File: src/rtl/mix_columns_seq.sv
// Sequential AES MixColumns: one column per cycle, in place, with a final-round bypass.
// Optional InvMixColumns selected by in_inv when MIX_COLUMNS_INV_EN is defined.
module mix_columns_seq (
  input  logic         clk,
  input  logic         rst_n,
  input  logic         in_valid,
  output logic         in_ready,
  input  logic [127:0] in_bus,
  input  logic         in_last,
`ifdef MIX_COLUMNS_INV_EN
  input  logic         in_inv,
`endif
  output logic         out_valid,
  input  logic         out_ready,
  output logic [127:0] out_bus
);

  typedef enum logic [1:0] {IDLE, BUSY, DONE} state_t;

  state_t       state_reg, state_next;
  logic [1:0]   col_reg, col_next;
  logic [127:0] data_reg, data_next;
  logic [31:0]  col_word;
  logic [31:0]  mixed;
  logic [7:0]   c0, c1, c2, c3;

  function automatic logic [7:0] xtime(input logic [7:0] b);
    return {b[6:0], 1'b0} ^ (b[7] ? 8'h1B : 8'h00);
  endfunction

  // Shift-and-add multiply; with constant-ish coefficients this folds to a few XORs.
  function automatic logic [7:0] gf_mul(input logic [7:0] a, input logic [7:0] k);
    logic [7:0] p;
    logic [7:0] x;
    p = 8'h00;
    x = a;
    for (int i = 0; i < 8; i++) begin
      if (k[i]) p = p ^ x;
      x = xtime(x);
    end
    return p;
  endfunction

`ifdef MIX_COLUMNS_INV_EN
  logic inv_reg, inv_next;

  always_comb begin
    if (inv_reg) begin
      c0 = 8'h0E; c1 = 8'h0B; c2 = 8'h0D; c3 = 8'h09;
    end else begin
      c0 = 8'h02; c1 = 8'h03; c2 = 8'h01; c3 = 8'h01;
    end
  end
`else
  assign c0 = 8'h02;
  assign c1 = 8'h03;
  assign c2 = 8'h01;
  assign c3 = 8'h01;
`endif

  assign col_word = data_reg[{col_reg, 5'b0} +: 32];

  // Row r uses the coefficient vector rotated by r bytes.
  genvar gi;
  generate
    for (gi = 0; gi < 4; gi++) begin : g_row
      assign mixed[8*gi +: 8] = gf_mul(col_word[8*gi +: 8], c0)
                              ^ gf_mul(col_word[8*((gi+1)%4) +: 8], c1)
                              ^ gf_mul(col_word[8*((gi+2)%4) +: 8], c2)
                              ^ gf_mul(col_word[8*((gi+3)%4) +: 8], c3);
    end
  endgenerate

  assign in_ready  = (state_reg == IDLE);
  assign out_valid = (state_reg == DONE);
  assign out_bus   = data_reg;

  always_comb begin
    state_next = state_reg;
    col_next   = col_reg;
    data_next  = data_reg;
`ifdef MIX_COLUMNS_INV_EN
    inv_next   = inv_reg;
`endif
    case (state_reg)
      IDLE: begin
        if (in_valid) begin
          data_next  = in_bus;
          col_next   = 2'd0;
`ifdef MIX_COLUMNS_INV_EN
          inv_next   = in_inv;
`endif
          state_next = in_last ? DONE : BUSY;
        end
      end
      BUSY: begin
        data_next[{col_reg, 5'b0} +: 32] = mixed;
        col_next = col_reg + 2'd1;
        if (col_reg == 2'd3) state_next = DONE;
      end
      DONE: begin
        if (out_ready) state_next = IDLE;
      end
      default: state_next = IDLE;
    endcase
  end

  always_ff @(posedge clk or negedge rst_n) begin
    if (!rst_n) begin
      state_reg <= IDLE;
      col_reg   <= 2'd0;
      data_reg  <= '0;
`ifdef MIX_COLUMNS_INV_EN
      inv_reg   <= 1'b0;
`endif
    end else begin
      state_reg <= state_next;
      col_reg   <= col_next;
      data_reg  <= data_next;
`ifdef MIX_COLUMNS_INV_EN
      inv_reg   <= inv_next;
`endif
    end
  end

endmodule

File: config.mk
export PLATFORM = ihp-sg13g2
export DESIGN_NAME = mix_columns_seq
export DESIGN_NICKNAME = d
export VERILOG_FILES = /design/src/rtl/mix_columns_seq.sv
export SDC_FILE = /design/constraint.sdc
export NUM_CORES = 1
export LEC_CHECK = 0
export BUFFER_PORTS_ARGS = -buffer_cell sg13g2_buf_4
export CAP_MARGIN = 30
export CORE_MARGIN = 20
export CORE_UTILIZATION = 52
export CTS_BUF_LIST = sg13g2_buf_16
export CTS_CLUSTER_SIZE = 4
export DETAILED_ROUTE_END_ITERATION = 8
export PLACE_DENSITY_LB_ADDON = 0.15
export SYNTH_ARGS = -nofsm -noshare
export SYNTH_HDL_FRONTEND = slang
export SYNTH_SLANG_ARGS = --single-unit
File: constraint.sdc
create_clock -name clk -period 1.9 [get_ports clk]
set_input_delay 0 -clock clk [delete_from_list [all_inputs] [get_ports clk]]
set_output_delay 0 -clock clk [all_outputs]
set_load 0.01 [all_outputs]
Word level (Yosys, flattened, before mapping) --
Index checks and enable logic that the tools add are counted.
Operators by class: add/sub/neg operators 2, eq/ne operators 6, shift-type cells 3, multiplexer cells 14, bitwise gates (word level) 20, reduce and logical (&&, ||, !) cells 4
Operators with widths (count):
- case mux 128 bit (2 select lines) | 1
- bitwise mux 128 bit | 1
- two-way mux 128 bit | 1
- variable shift 32 x 9 -> 128 bit, first input constant | 1
- indexed part select 128 x 8 -> 32 bit | 1
- indexed part select 32 x 9 -> 128 bit | 1
- bitwise XOR 8 bit | 16
- bitwise XOR 8 x 5 -> 8 bit | 4
- two-way mux 5 bit | 4
- two-way mux 2 bit | 5
- negator 7 -> 9 bit | 1
- case mux 2 bit (3 select lines) | 1
- == test 2 bit, second input constant | 2
- inequality test 2 bit, second input constant | 2
- case mux 2 bit (2 select lines) | 1
- AND reduction 3 bit | 1
- adder 2 x 1 -> 2 bit, second input constant | 1
- == test 2 x 1 -> 1 bit, second input constant | 1
- zero test 2 bit | 1
- inequality test 2 x 1 -> 1 bit, second input constant | 1
- AND reduction 2 bit | 1
- nonzero test 2 bit | 1
Word-level totals: bits in registers 132, input bits 133, output and inout port bits 130, word-level logic and storage cells 52

Longest topological paths before layout --
Gate-level depths: netlist (run 1).
depth after elaboration 10, mapped depth 10, gate-level depth less buffers 5

Worst setup path before layout (run 1) --
Ideal clock, no wire load.
path kind register to register, start reg col_reg[0], end reg data_reg[67] (netlist: out_bus[67]), data arrival time 1.279 ns, required time 1.762 ns, path slack 0.483 ns, cell stages (with the launch flop) 8, cells stage by stage dfrbpq_1 > buf_16 > mux4_1 > buf_8 > xor2_1 > xor2_1 > xnor2_1 > a221oi_1
On the way: word-level cells in the longest chain between the ends 10, elaborated cells between the ends (all ways) 30, classes of those cells 1 x add/sub; 3 x shift; 6 x mux; 20 x bitwise
RTL lines:
- start, declared | line 21 | logic [1:0] col_reg, col_next;
- start signal, assigned | line 118 | col_reg <= col_next;
- indexed part select 128 x 8 -> 32 bit | line 61 | assign col_word = data_reg[{col_reg, 5'b0} +: 32];
- two-way mux 5 bit, on equally long branches
- bitwise XOR 8 x 5 -> 8 bit, on equally long branches
- bitwise XOR 8 bit, on equally long branches
- bitwise XOR 8 bit | line 68 | ^ gf_mul(col_word[8*((gi+1)%4) +: 8], c1)
- bitwise XOR 8 bit | line 69 | ^ gf_mul(col_word[8*((gi+2)%4) +: 8], c2)
- bitwise XOR 8 bit | line 70 | ^ gf_mul(col_word[8*((gi+3)%4) +: 8], c3);
- indexed part select 32 x 9 -> 128 bit | line 97 | data_next[{col_reg, 5'b0} +: 32] = mixed;
- bitwise mux 128 bit * | line 97
- case mux 128 bit (2 select lines) * | line 85 | case (state_reg)
- end signal, assigned | line 119 | data_reg <= data_next;
- end, declared | line 22 | logic [127:0] data_reg, data_next;
Every way passes the cells marked *; elsewhere a longest branch is shown, timed or not. A chain may end at the register's enable or synchronous reset.

Worst setup path after layout (run 1) --
start reg col_reg[0], end reg data_reg[110] (netlist: out_bus[110])
Same word-level chain as after synthesis.

==> key figures, run 1 <==
Synth
  – Synth top area share: between 40% and 50%
  – Ys flop type: dfrbpq_1
  – Seq/Total Area, Yosys: 48.8%
  – Post-Synthesis Cell Area: between 0.01 and 0.015 mm^2
  – Post-Syn Area per Cell: between 15 and 20 um^2
  – Syn. warnings: 1
  – Library cells used by synthesis: 24
  – Syn_nets: around 800
  – Synth area leader: dfrbpq_1
  – Yosys reg bits: between 100 and 150
  – Synth Instances: about 670
  – Top cells by area, synth: dfrbpq_1 49%, xnor2_1 9.4%, mux4_1 9.2%, a22oi_1 7.3%, o21ai_1 6.6%

STA
  – RSZ-0062 raised after global routing: yes
  – FMAX: roughly 540 MHz
  – Tightest Pin Transition: 327 ps
  – Final setup fails: 0
  – Hold slack: around 33 ps
  – Max-fanout violation count: 1
  – Max-slew violations: 0
  – Final Hold Viols: 0
  – Period utilization: 96.9%
  – Tmin final: 1840 ps
  – Final WS setup: between 50 and 60 ps
  – Max-Slew Margin vs Limit: about 87%
  – Fin Clk Skew: ~11 ps

Global route
  – Top Usage Layer GRT: Metal2
  – First-pass GRT wire length: around 70,000 um
  – GR Util Metal3: a little under a quarter
  – Total GRT Usage: 16.6%
  – Initial antenna violation count: 0
  – Vias in the first global route: about 8,300
  – GR Layer Usage Metal4: between 2 and 2.5%
  – Largest net degree at the start of global routing: 17
  – Grt total ovfl: 0
  – Routing usage on Metal2: roughly 44%

Finish
  – Post-layout util: ~88%
  – Area growth, synth to finish: 63.7%
  – Reg area: 0.00647 mm^2
  – Non-filler cells in the finished layout: approximately 1,200
  – N_diodes: 0
  – Fillers: between 600 and 700
  – Nets@finish: approximately 1,300
  – Max FFs per register: 128
  – Multi-input logic area: between 0.005 and 0.006 mm^2
  – Share of cells above drive strength 1: 29.1%

Floorplan
  – Initial Util: 53.7%
  – Core area: around 0.025 mm^2
  – Tapcell count: 0
  – Die Span X: between 150 and 200 um
  – Row cnt: 41
  – Boundary pin count: around 260
  – Die Ht: approximately 200 um
  – Die area: between 0.03 and 0.04 mm^2

Clock tree
  – H-tree depth: 5
  – Skew-Pair Late Insertion Delay: ~290 ps
  – Worst-case clock buffer depth: 3
  – Total clock buffers created by CTS: 49
  – Reg clk slew, reported paths: ~20 ps
  – CTS tree: built
  – CTS sink count: approximately 130
  – Clock root cell: buf_16

Route
  – Post-Route WL: 50,700 um
  – Detail Route Antenna Nets: 0
  – First-pass DRT Iterations: 4
  – Drt drc: 0
  – Number of DRC markers after the initial detailed-route iteration: between 800 and 900
  – DR vias: 8,565
  – Routed vias/inst: between 7 and 8
  – Mean routed wirelength per cell: roughly 44 um

Placed design
  – Post-place setup slack: approximately 110 ps
  – Placed cells: 973
  – Post-detail-place hpwl: around 34,000 um
  – Global placement routability congestion: between 0.5 and 0.6
  – Port Buffer Count: between 200 and 300

Setup path
  – Worst Path Max Fanout: 8
  – Critical path launch point: col_reg[0]
  – Worst reg-to-reg setup slack: 60 ps
  – CP Capture Type: flop
  – Reg2reg path depth: 10
  – Reg-to-reg startpoint: col_reg[0]
  – CP Launch Type: flop
  – Crit path DAT: 1970 ps
  – Worst r2r dst: out_bus[110]
  – Req. time, crit path: 2030 ps
  – Crit Path Category: reg -> reg

Worst hold path
  – Worst Hold Class: in -> reg
  – Hold Crit Depth: 5
  – Hold path startpoint: in_valid
  – WHS Endpoint: state_reg[1]

Run
  – MaxCap Viol Count: 0

Run status
  – Failing checks: fanout limit
  – Outcome: complete, but fails checks
[how the worst max path moves through the flow]
stage,to,slack [ps],cells after the start
floorplan,out_bus[67],480,7
global placement,out_bus[66],170,8
detailed placement,out_bus[65],110,6
CTS,out_bus[88],60,6
global route,out_bus[49],-20,8
finish,out_bus[110],60,10
[layout make-up]
| class | count | area share [%] |
|---|---|---|
| clock inverter | 4 | 0.100 |
| inverter | 30 | 0.752 |
| sequential | 132 | 29.8 |
| timing repair buffer | 505 | 31.8 |
| multi-input combinational | 440 | 27.3 |
| clock buffer | 49 | 10.2 |
[stage by stage]
| stage | area (um^2) | setup TNS [ps] |
|---|---|---|
| 6_report | 21700 | 0 |
| 5_1_grt | 21700 | -88.9 |
| 4_1_cts | 21700 | 0 |
| 3_5_place_dp | 17300 | 0 |
| 3_3_place_gp | 17300 | 0 |
| 2_1_floorplan | 13300 | 0 |
[cell families (layout without fill, tap and decap cells)]
family	after synthesis	count (layout)	share of synthesized area (%)
compound gates	263	263	20.7
mux	32	32	9.20
buf+inv	94	588	6.68
xor+xnor	109	109	11.9
flops	132	132	48.8
simple gates	36	36	2.78
[layer usage]
metal | wire length [um] | part of all wire [%]
Metal2 | 25600 | 50
Metal3 | 19900 | 39
Metal4 | 4960 | 9.8
Metal5 | 208 | 0.41
[cells in the final DEF, fill, tap and decap left out]
cell type	instances
a21o_1	1
o21ai_1	96
mux4_1	32
nor2_1	6
or2_1	1
buf_8	6
nand2b_1	3
buf_4	266
a221oi_1	35
a21oi_1	42
and2_2	1
nor3_1	1
inv_1	34
xnor2_1	86
or2_2	1
buf_1	90
dfrbpq_1	132
a22oi_1	89
xor2_1	23
buf_2	11
and3_1	15
nor2_2	3
dlygate4sd3_1	132
and2_1	2
or3_1	1
buf_16	49
nand2_1	2
[repair_timing]
| item | 4_1_cts | 5_1_grt |
|---|---|---|
| gates resized for setup | 0 | 5 |
| endpoints found under the hold margin | 130 | 1 |
| setup buffers | 0 | 2 |
| hold buffers | 131 | 1 |
| endpoints found under the setup margin | 0 | 16 |
[cells in the mapped netlist, types with 3 or more instances]
library cell,count
buf_1,45
and3_1,15
mux4_1,32
nor2_1,8
o21ai_1,96
buf_2,9
xnor2_1,86
nand2b_1,3
a21oi_1,42
inv_1,30
and2_1,3
a221oi_1,35
a22oi_1,89
xor2_1,23
dfrbpq_1,132
buf_8,5
buf_16,4
[critical path: stages, from the launching register on]
cell,delay (ps)
dfrbpq_1,250
buf_8,140
buf_8,100
buf_1,150
nand2_1,130
or2_2,230
and2_2,190
buf_8,130
buf_4,100
a22oi_1,120
o21ai_1,140
Power of run 1 is left out: the tool's default activity adds up to more than one toggle a clock period on the data nets, which glitch-free logic cannot reach.
==> run 2, diff against run 1 <==
PLACE_DENSITY = 0.82   (was default)
PLACE_DENSITY_LB_ADDON = default   (was 0.15)
==> key figures, run 2 (synthesized netlist as in run 1, its figures left out) <==
Run status
  – Outcome: complete, but fails checks
  – Failing checks: fanout limit, setup timing

Run
  – MaxCap Viol Count: 0 (unchanged)

STA
  – Fin Clk Skew: 17.3 ps (+6.36 ps)
  – Max-Slew Margin vs Limit: 84.2% (-2.8 points)
  – FMAX: 521 MHz (-4.1%)
  – Tmin final: 1920 ps (+79.4 ps)
  – Max-fanout violation count: 1 (unchanged)
  – RSZ-0062 raised after global routing: yes
  – Setup TNS: -84.4 ps (-84.4 ps)
  – Tightest Pin Transition: 396 ps (+69.8 ps)
  – Max-slew violations: 0 (unchanged)
  – Final WS setup: -21.2 ps (-79.4 ps)
  – Final setup fails: 9 (+9)
  – Period utilization: 101% (+4.2 points)
  – Final Hold Viols: 0 (unchanged)

Floorplan
  – Die Ht: 200 um (unchanged)
  – Die area: 0.0399 mm^2 (unchanged)
  – Core area: 0.0247 mm^2 (unchanged)
  – Tapcell count: 0 (unchanged)
  – Row cnt: 41 (unchanged)
  – Initial Util: 53.7% (unchanged)
  – Boundary pin count: 263 (unchanged)
  – Die Span X: 200 um (unchanged)

Finish
  – N_diodes: 0 (unchanged)
  – Max FFs per register: 128 (unchanged)
  – Nets@finish: 1,305 (+1.1%)
  – Fillers: 578 (-4.1%)
  – Most frequent cells in the layout: 266 x buf_4, 132 x dfrbpq_1, 131 x dlygate4sd3_1, 96 x o21ai_1, 93 x buf_1
  – Commonest non-fill, non-tap cell in the layout: buf_4
  – Share of cells above drive strength 1: 29.5% (+0.42 points)
  – Area growth, synth to finish: 64.3%

Route
  – Routed vias/inst: 7.80 (+5.7%)
  – Number of DRC markers after the initial detailed-route iteration: 1,141 (+32%)
  – Drt drc: 0 (unchanged)
  – Detail Route Antenna Nets: 0 (unchanged)
  – Mean routed wirelength per cell: 47.3 um (+8.1%)
  – First-pass DRT Iterations: 5 (+1)
  – DR vias: 9,163 (+7.0%)
  – Post-Route WL: 55,500 um (+9.4%)

Worst hold path
  – Worst Hold Class: in -> reg

Global route
  – First-pass GRT wire length: 74,300 um (+3.3%)
  – Grt total ovfl: 0 (unchanged)
  – Initial antenna violation count: 0 (unchanged)
  – Total GRT Usage: 17.1% (+0.58 points)
  – Largest net degree at the start of global routing: 17 (unchanged)
  – Vias in the first global route: 8,488 (+2.8%)

Clock tree
  – Total clock buffers created by CTS: 49 (unchanged)
  – Skew-Pair Late Insertion Delay: 300 ps (about the same)
  – Worst-case clock buffer depth: 3 (unchanged)
  – CTS tree: built
  – H-tree depth: 5 (unchanged)
  – Reg clk slew, reported paths: 20 ps (about the same)
  – Clock root cell: buf_16
  – CTS sink count: 132 (unchanged)

Setup path
  – CP Capture Type: flop
  – Largest delay share family, worst path: XOR/XNOR gates
  – CP most frequent cell: xnor2_1
  – Req. time, crit path: 2020 ps (about the same)
  – Worst-path cell chain: buf_4 > buf_2 > mux4_1 > xor2_1 > xnor2_1 > xnor2_1 > a221oi_1
  – Delay of the slowest cell on the worst path: 380 ps (+130 ps)
  – Slowest-stage cell, CP: mux4_1
  – CP Launch Type: flop
  – Crit path DAT: 2040 ps (+70 ps)
  – Buf/Inv on CP: 2 (-3)
  – Crit Path Category: reg -> reg
  – Worst Path Max Fanout: 8 (unchanged)

Placed design
  – Global placement routability congestion: 0.598 (+1.1%)
  – Post-detail-place hpwl: 34,000 um (+1.5%)
  – Port Buffer Count: 262 (unchanged)
run 2: cell types whose count changed in the layout (fill, tap and decap cells not counted):
cell           change
buf_2             +14
buf_1              +3
buf_8              -2
and2_1             +1
and2_2             -1
dlygate4sd3_1      -1
nor2_1             +1
nor2_2             -1
or2_1              +1
or2_2              -1
run 2: through the flow:
step | util (%) | instances | instance area (um^2) | hold WS (ps) | setup slack, ps
after global routing | 88.2 | 1174 | 21800 | 38.3 | -99.9
after floorplan | - | 666 | 13300 | 97.0 | 483
final | 88.2 | 1174 | 21800 | 38.2 | -21.2
after detailed placement | 69.9 | 973 | 17300 | 194 | 100
after global placement | 69.9 | 973 | 17300 | 194 | 147
after CTS | 87.6 | 1157 | 21600 | 12.1 | 13.6
run 2: area by class of cell:
class | count | area (um^2) | share of cell area (%)
clock buffer | 49 | 2220 | 10.2
clock inverter | 4 | 21.8 | 0.0999
inverter | 30 | 163 | 0.750
multi-input combinational | 440 | 5910 | 27.2
sequential | 132 | 6470 | 29.7
timing repair buffer | 519 | 7000 | 32.1
run 2: tightest hold or removal path: stages:
cell and delay (ps):
buf_4 70, inv_1 40, nor2_1 30, a22oi_1 70, o21ai_1 60
run 2: repair_timing:
action	4_1_cts	5_1_grt
setup endpoints to repair	0	30
hold buffers	131	0
setup buffers	0	17
hold endpoints to repair	133	0
gates resized for setup	0	1
run 2: layer usage:
| metal | up-vias | wire, um | track usage (%) |
|---|---|---|---|
| Metal5 | - | 188 | 0 |
| Metal4 | 35 | 7910 | 3.20 |
| Metal3 | 985 | 21500 | 23.5 |
| Metal2 | 4488 | 25900 | 44.7 |
| Metal1 | 3655 | - | - |
run 2: final timing paths:
kind / from / to / slack (ps) / depth (start not counted)
setup / recovery: col_reg[0] / out_bus[67] / -20 / 7
hold / removal: in_valid / state_reg[1] / 40 / 5
setup reg to reg: col_reg[0] / out_bus[67] / -20 / 7
hold reg to reg: out_bus[65] / out_bus[65] / 330 / 2
max in group asynchronous: rst_n / out_bus[1] / 850 / 5
min in group asynchronous: rst_n / out_bus[53] / 330 / 2
Power of run 2 is left out for the same reason.
==> run 3, diff against run 2 <==
PLACE_DENSITY = default   (was 0.82)
PLACE_DENSITY_LB_ADDON = 0.2   (was default)
==> key figures, run 3 (synthesized netlist as in run 1, its figures left out) <==
Route
  – DR vias: 8,489 (-7.4%)
  – Drt drc: 0 (unchanged)
  – Detail Route Antenna Nets: 0 (unchanged)
  – Number of DRC markers after the initial detailed-route iteration: 975 (-15%)
  – First-pass DRT Iterations: 5 (unchanged)
  – Post-Route WL: 51,100 um (-7.8%)
  – Mean routed wirelength per cell: 43.4 um (-8.1%)
  – Routed vias/inst: 7.21 (-7.6%)

Clock tree
  – CTS sink count: 132 (unchanged)
  – Skew-Pair Late Insertion Delay: 290 ps (about the same)
  – Total clock buffers created by CTS: 49 (unchanged)
  – Reg clk slew, reported paths: 20 ps (about the same)
  – Worst-case clock buffer depth: 3 (unchanged)
  – CTS tree: built
  – H-tree depth: 5 (unchanged)
  – Clock root cell: buf_16

Finish
  – Most frequent cells in the layout: 267 x buf_4, 132 x dfrbpq_1, 128 x dlygate4sd3_1, 105 x buf_1, 96 x o21ai_1
  – Fillers: 624 (+8.0%)
  – Nets@finish: 1,308 (+0.23%)
  – Commonest non-fill, non-tap cell in the layout: buf_4
  – Area growth, synth to finish: 64.4% (about the same)
  – Max FFs per register: 128 (unchanged)
  – N_diodes: 0 (unchanged)
  – Share of cells above drive strength 1: 28.8% (-0.67 points)

Run
  – MaxCap Viol Count: 0 (unchanged)

STA
  – Max-Slew Margin vs Limit: 78.7% (-5.5 points)
  – Setup TNS: 0 ps (+84.4 ps)
  – Max-slew violations: 0 (unchanged)
  – Tmin final: 1790 ps (-133 ps)
  – Fin Clk Skew: 7.66 ps (-9.65 ps)
  – Tightest Pin Transition: 533 ps (+137 ps)
  – Max-fanout violation count: 1 (unchanged)
  – FMAX: 559 MHz (+7.4%)
  – RSZ-0062 raised after global routing: no
  – Period utilization: 94.1% (-7.0 points)
  – Final setup fails: 0 (-9)
  – Final Hold Viols: 0 (unchanged)

Global route
  – Initial antenna violation count: 0 (unchanged)
  – Total GRT Usage: 16.8% (-0.32 points)
  – Vias in the first global route: 8,510 (+0.26%)
  – Largest net degree at the start of global routing: 17 (unchanged)
  – Grt total ovfl: 0 (unchanged)
  – First-pass GRT wire length: 73,500 um (-1.0%)

Setup path
  – Worst reg-to-reg setup slack: 110 ps (+130 ps)
  – Worst Path Max Fanout: 8 (unchanged)
  – Crit path DAT: 1920 ps (-120 ps)
  – Worst r2r dst: out_bus[33]
  – CP Launch Type: flop
  – Reg-to-reg startpoint: col_reg[0]
  – CP Capture Type: flop
  – Crit Path Category: reg -> reg
  – Critical path launch point: col_reg[0]
  – Req. time, crit path: 2030 ps (about the same)
  – Reg2reg path depth: 8 (+1)

Worst hold path
  – Worst Hold Class: in -> reg
  – WHS Endpoint: out_bus[91]
  – Hold path startpoint: in_bus[91]
  – Hold Crit Depth: 4 (-1)

Placed design
  – Post-detail-place hpwl: 34,100 um (about the same)
  – Global placement routability congestion: 0.588 (-1.7%)
  – Port Buffer Count: 262 (unchanged)

Floorplan
  – Die area: 0.0399 mm^2 (unchanged)
  – Row cnt: 41 (unchanged)
  – Die Ht: 200 um (unchanged)
  – Initial Util: 53.7% (unchanged)
  – Boundary pin count: 263 (unchanged)
  – Tapcell count: 0 (unchanged)
  – Die Span X: 200 um (unchanged)
  – Core area: 0.0247 mm^2 (unchanged)

Run status
  – Failing checks: fanout limit
  – Outcome: complete, but fails checks
==> run 3: changes by cell type in the layout (fill, tap and decap cells not counted), sizes merged <==
| cell | before | now |
|---|---|---|
| buf | 437 | 443 |
| dlygate4sd3 | 131 | 128 |
==> run 3: cell type report <==
class	count	area, um^2	share of cell area, %
clock inverters	4	21.8	0.0999
multi-input cells	440	5910	27.1
repair buffers	522	7010	32.2
clock buffers	49	2220	10.2
flip-flops and latches	132	6470	29.7
inverters	30	163	0.749
==> run 3: how the worst max path moves through the flow <==
stage | to | slack (ps)
after floorplan | out_bus[67] | 480
after global placement | out_bus[90] | 230
after detailed placement | out_bus[82] | 190
after CTS | out_bus[33] | 120
after global routing | out_bus[101] | 20
final | out_bus[33] | 110
==> run 3: critical path, cell delays in order (launching register included) <==
cell and delay (ps):
dfrbpq_1 220, buf_8 130, buf_2 140, mux4_1 380, xnor2_1 160, xnor2_1 190, xnor2_1 140, buf_2 110
a221oi_1 160
==> run 3: stage by stage <==
stage	instance area, um^2	utilization (%)	setup WS, ps	cells	hold WS (ps)
2_1_floorplan	13300	-	483	666	97.0
3_3_place_gp	17400	70.5	232	993	193
3_5_place_dp	17400	70.5	191	993	195
4_1_cts	21800	88.1	121	1174	0.329
5_1_grt	21800	88.3	17.5	1177	14.3
6_report	21800	88.3	111	1177	17.6
==> run 3: repair_timing <==
action                                  4_1_cts  5_1_grt
endpoints found under the hold margin       127        0
hold buffers                                128        0
resized for setup                             0        0
endpoints found under the setup margin        0        3
setup buffers                                 0        3
==> run 3: per-layer routing <==
| layer | global-route usage [%] | wire (um) | up-vias |
|---|---|---|---|
| Metal3 | 23.1 | 20400 | 656 |
| Metal4 | 3.31 | 5610 | 11 |
| Metal5 | 0 | 64 | - |
| Metal1 | - | - | 3661 |
| Metal2 | 43.6 | 25100 | 4161 |
Power of run 3 is left out for the same reason.
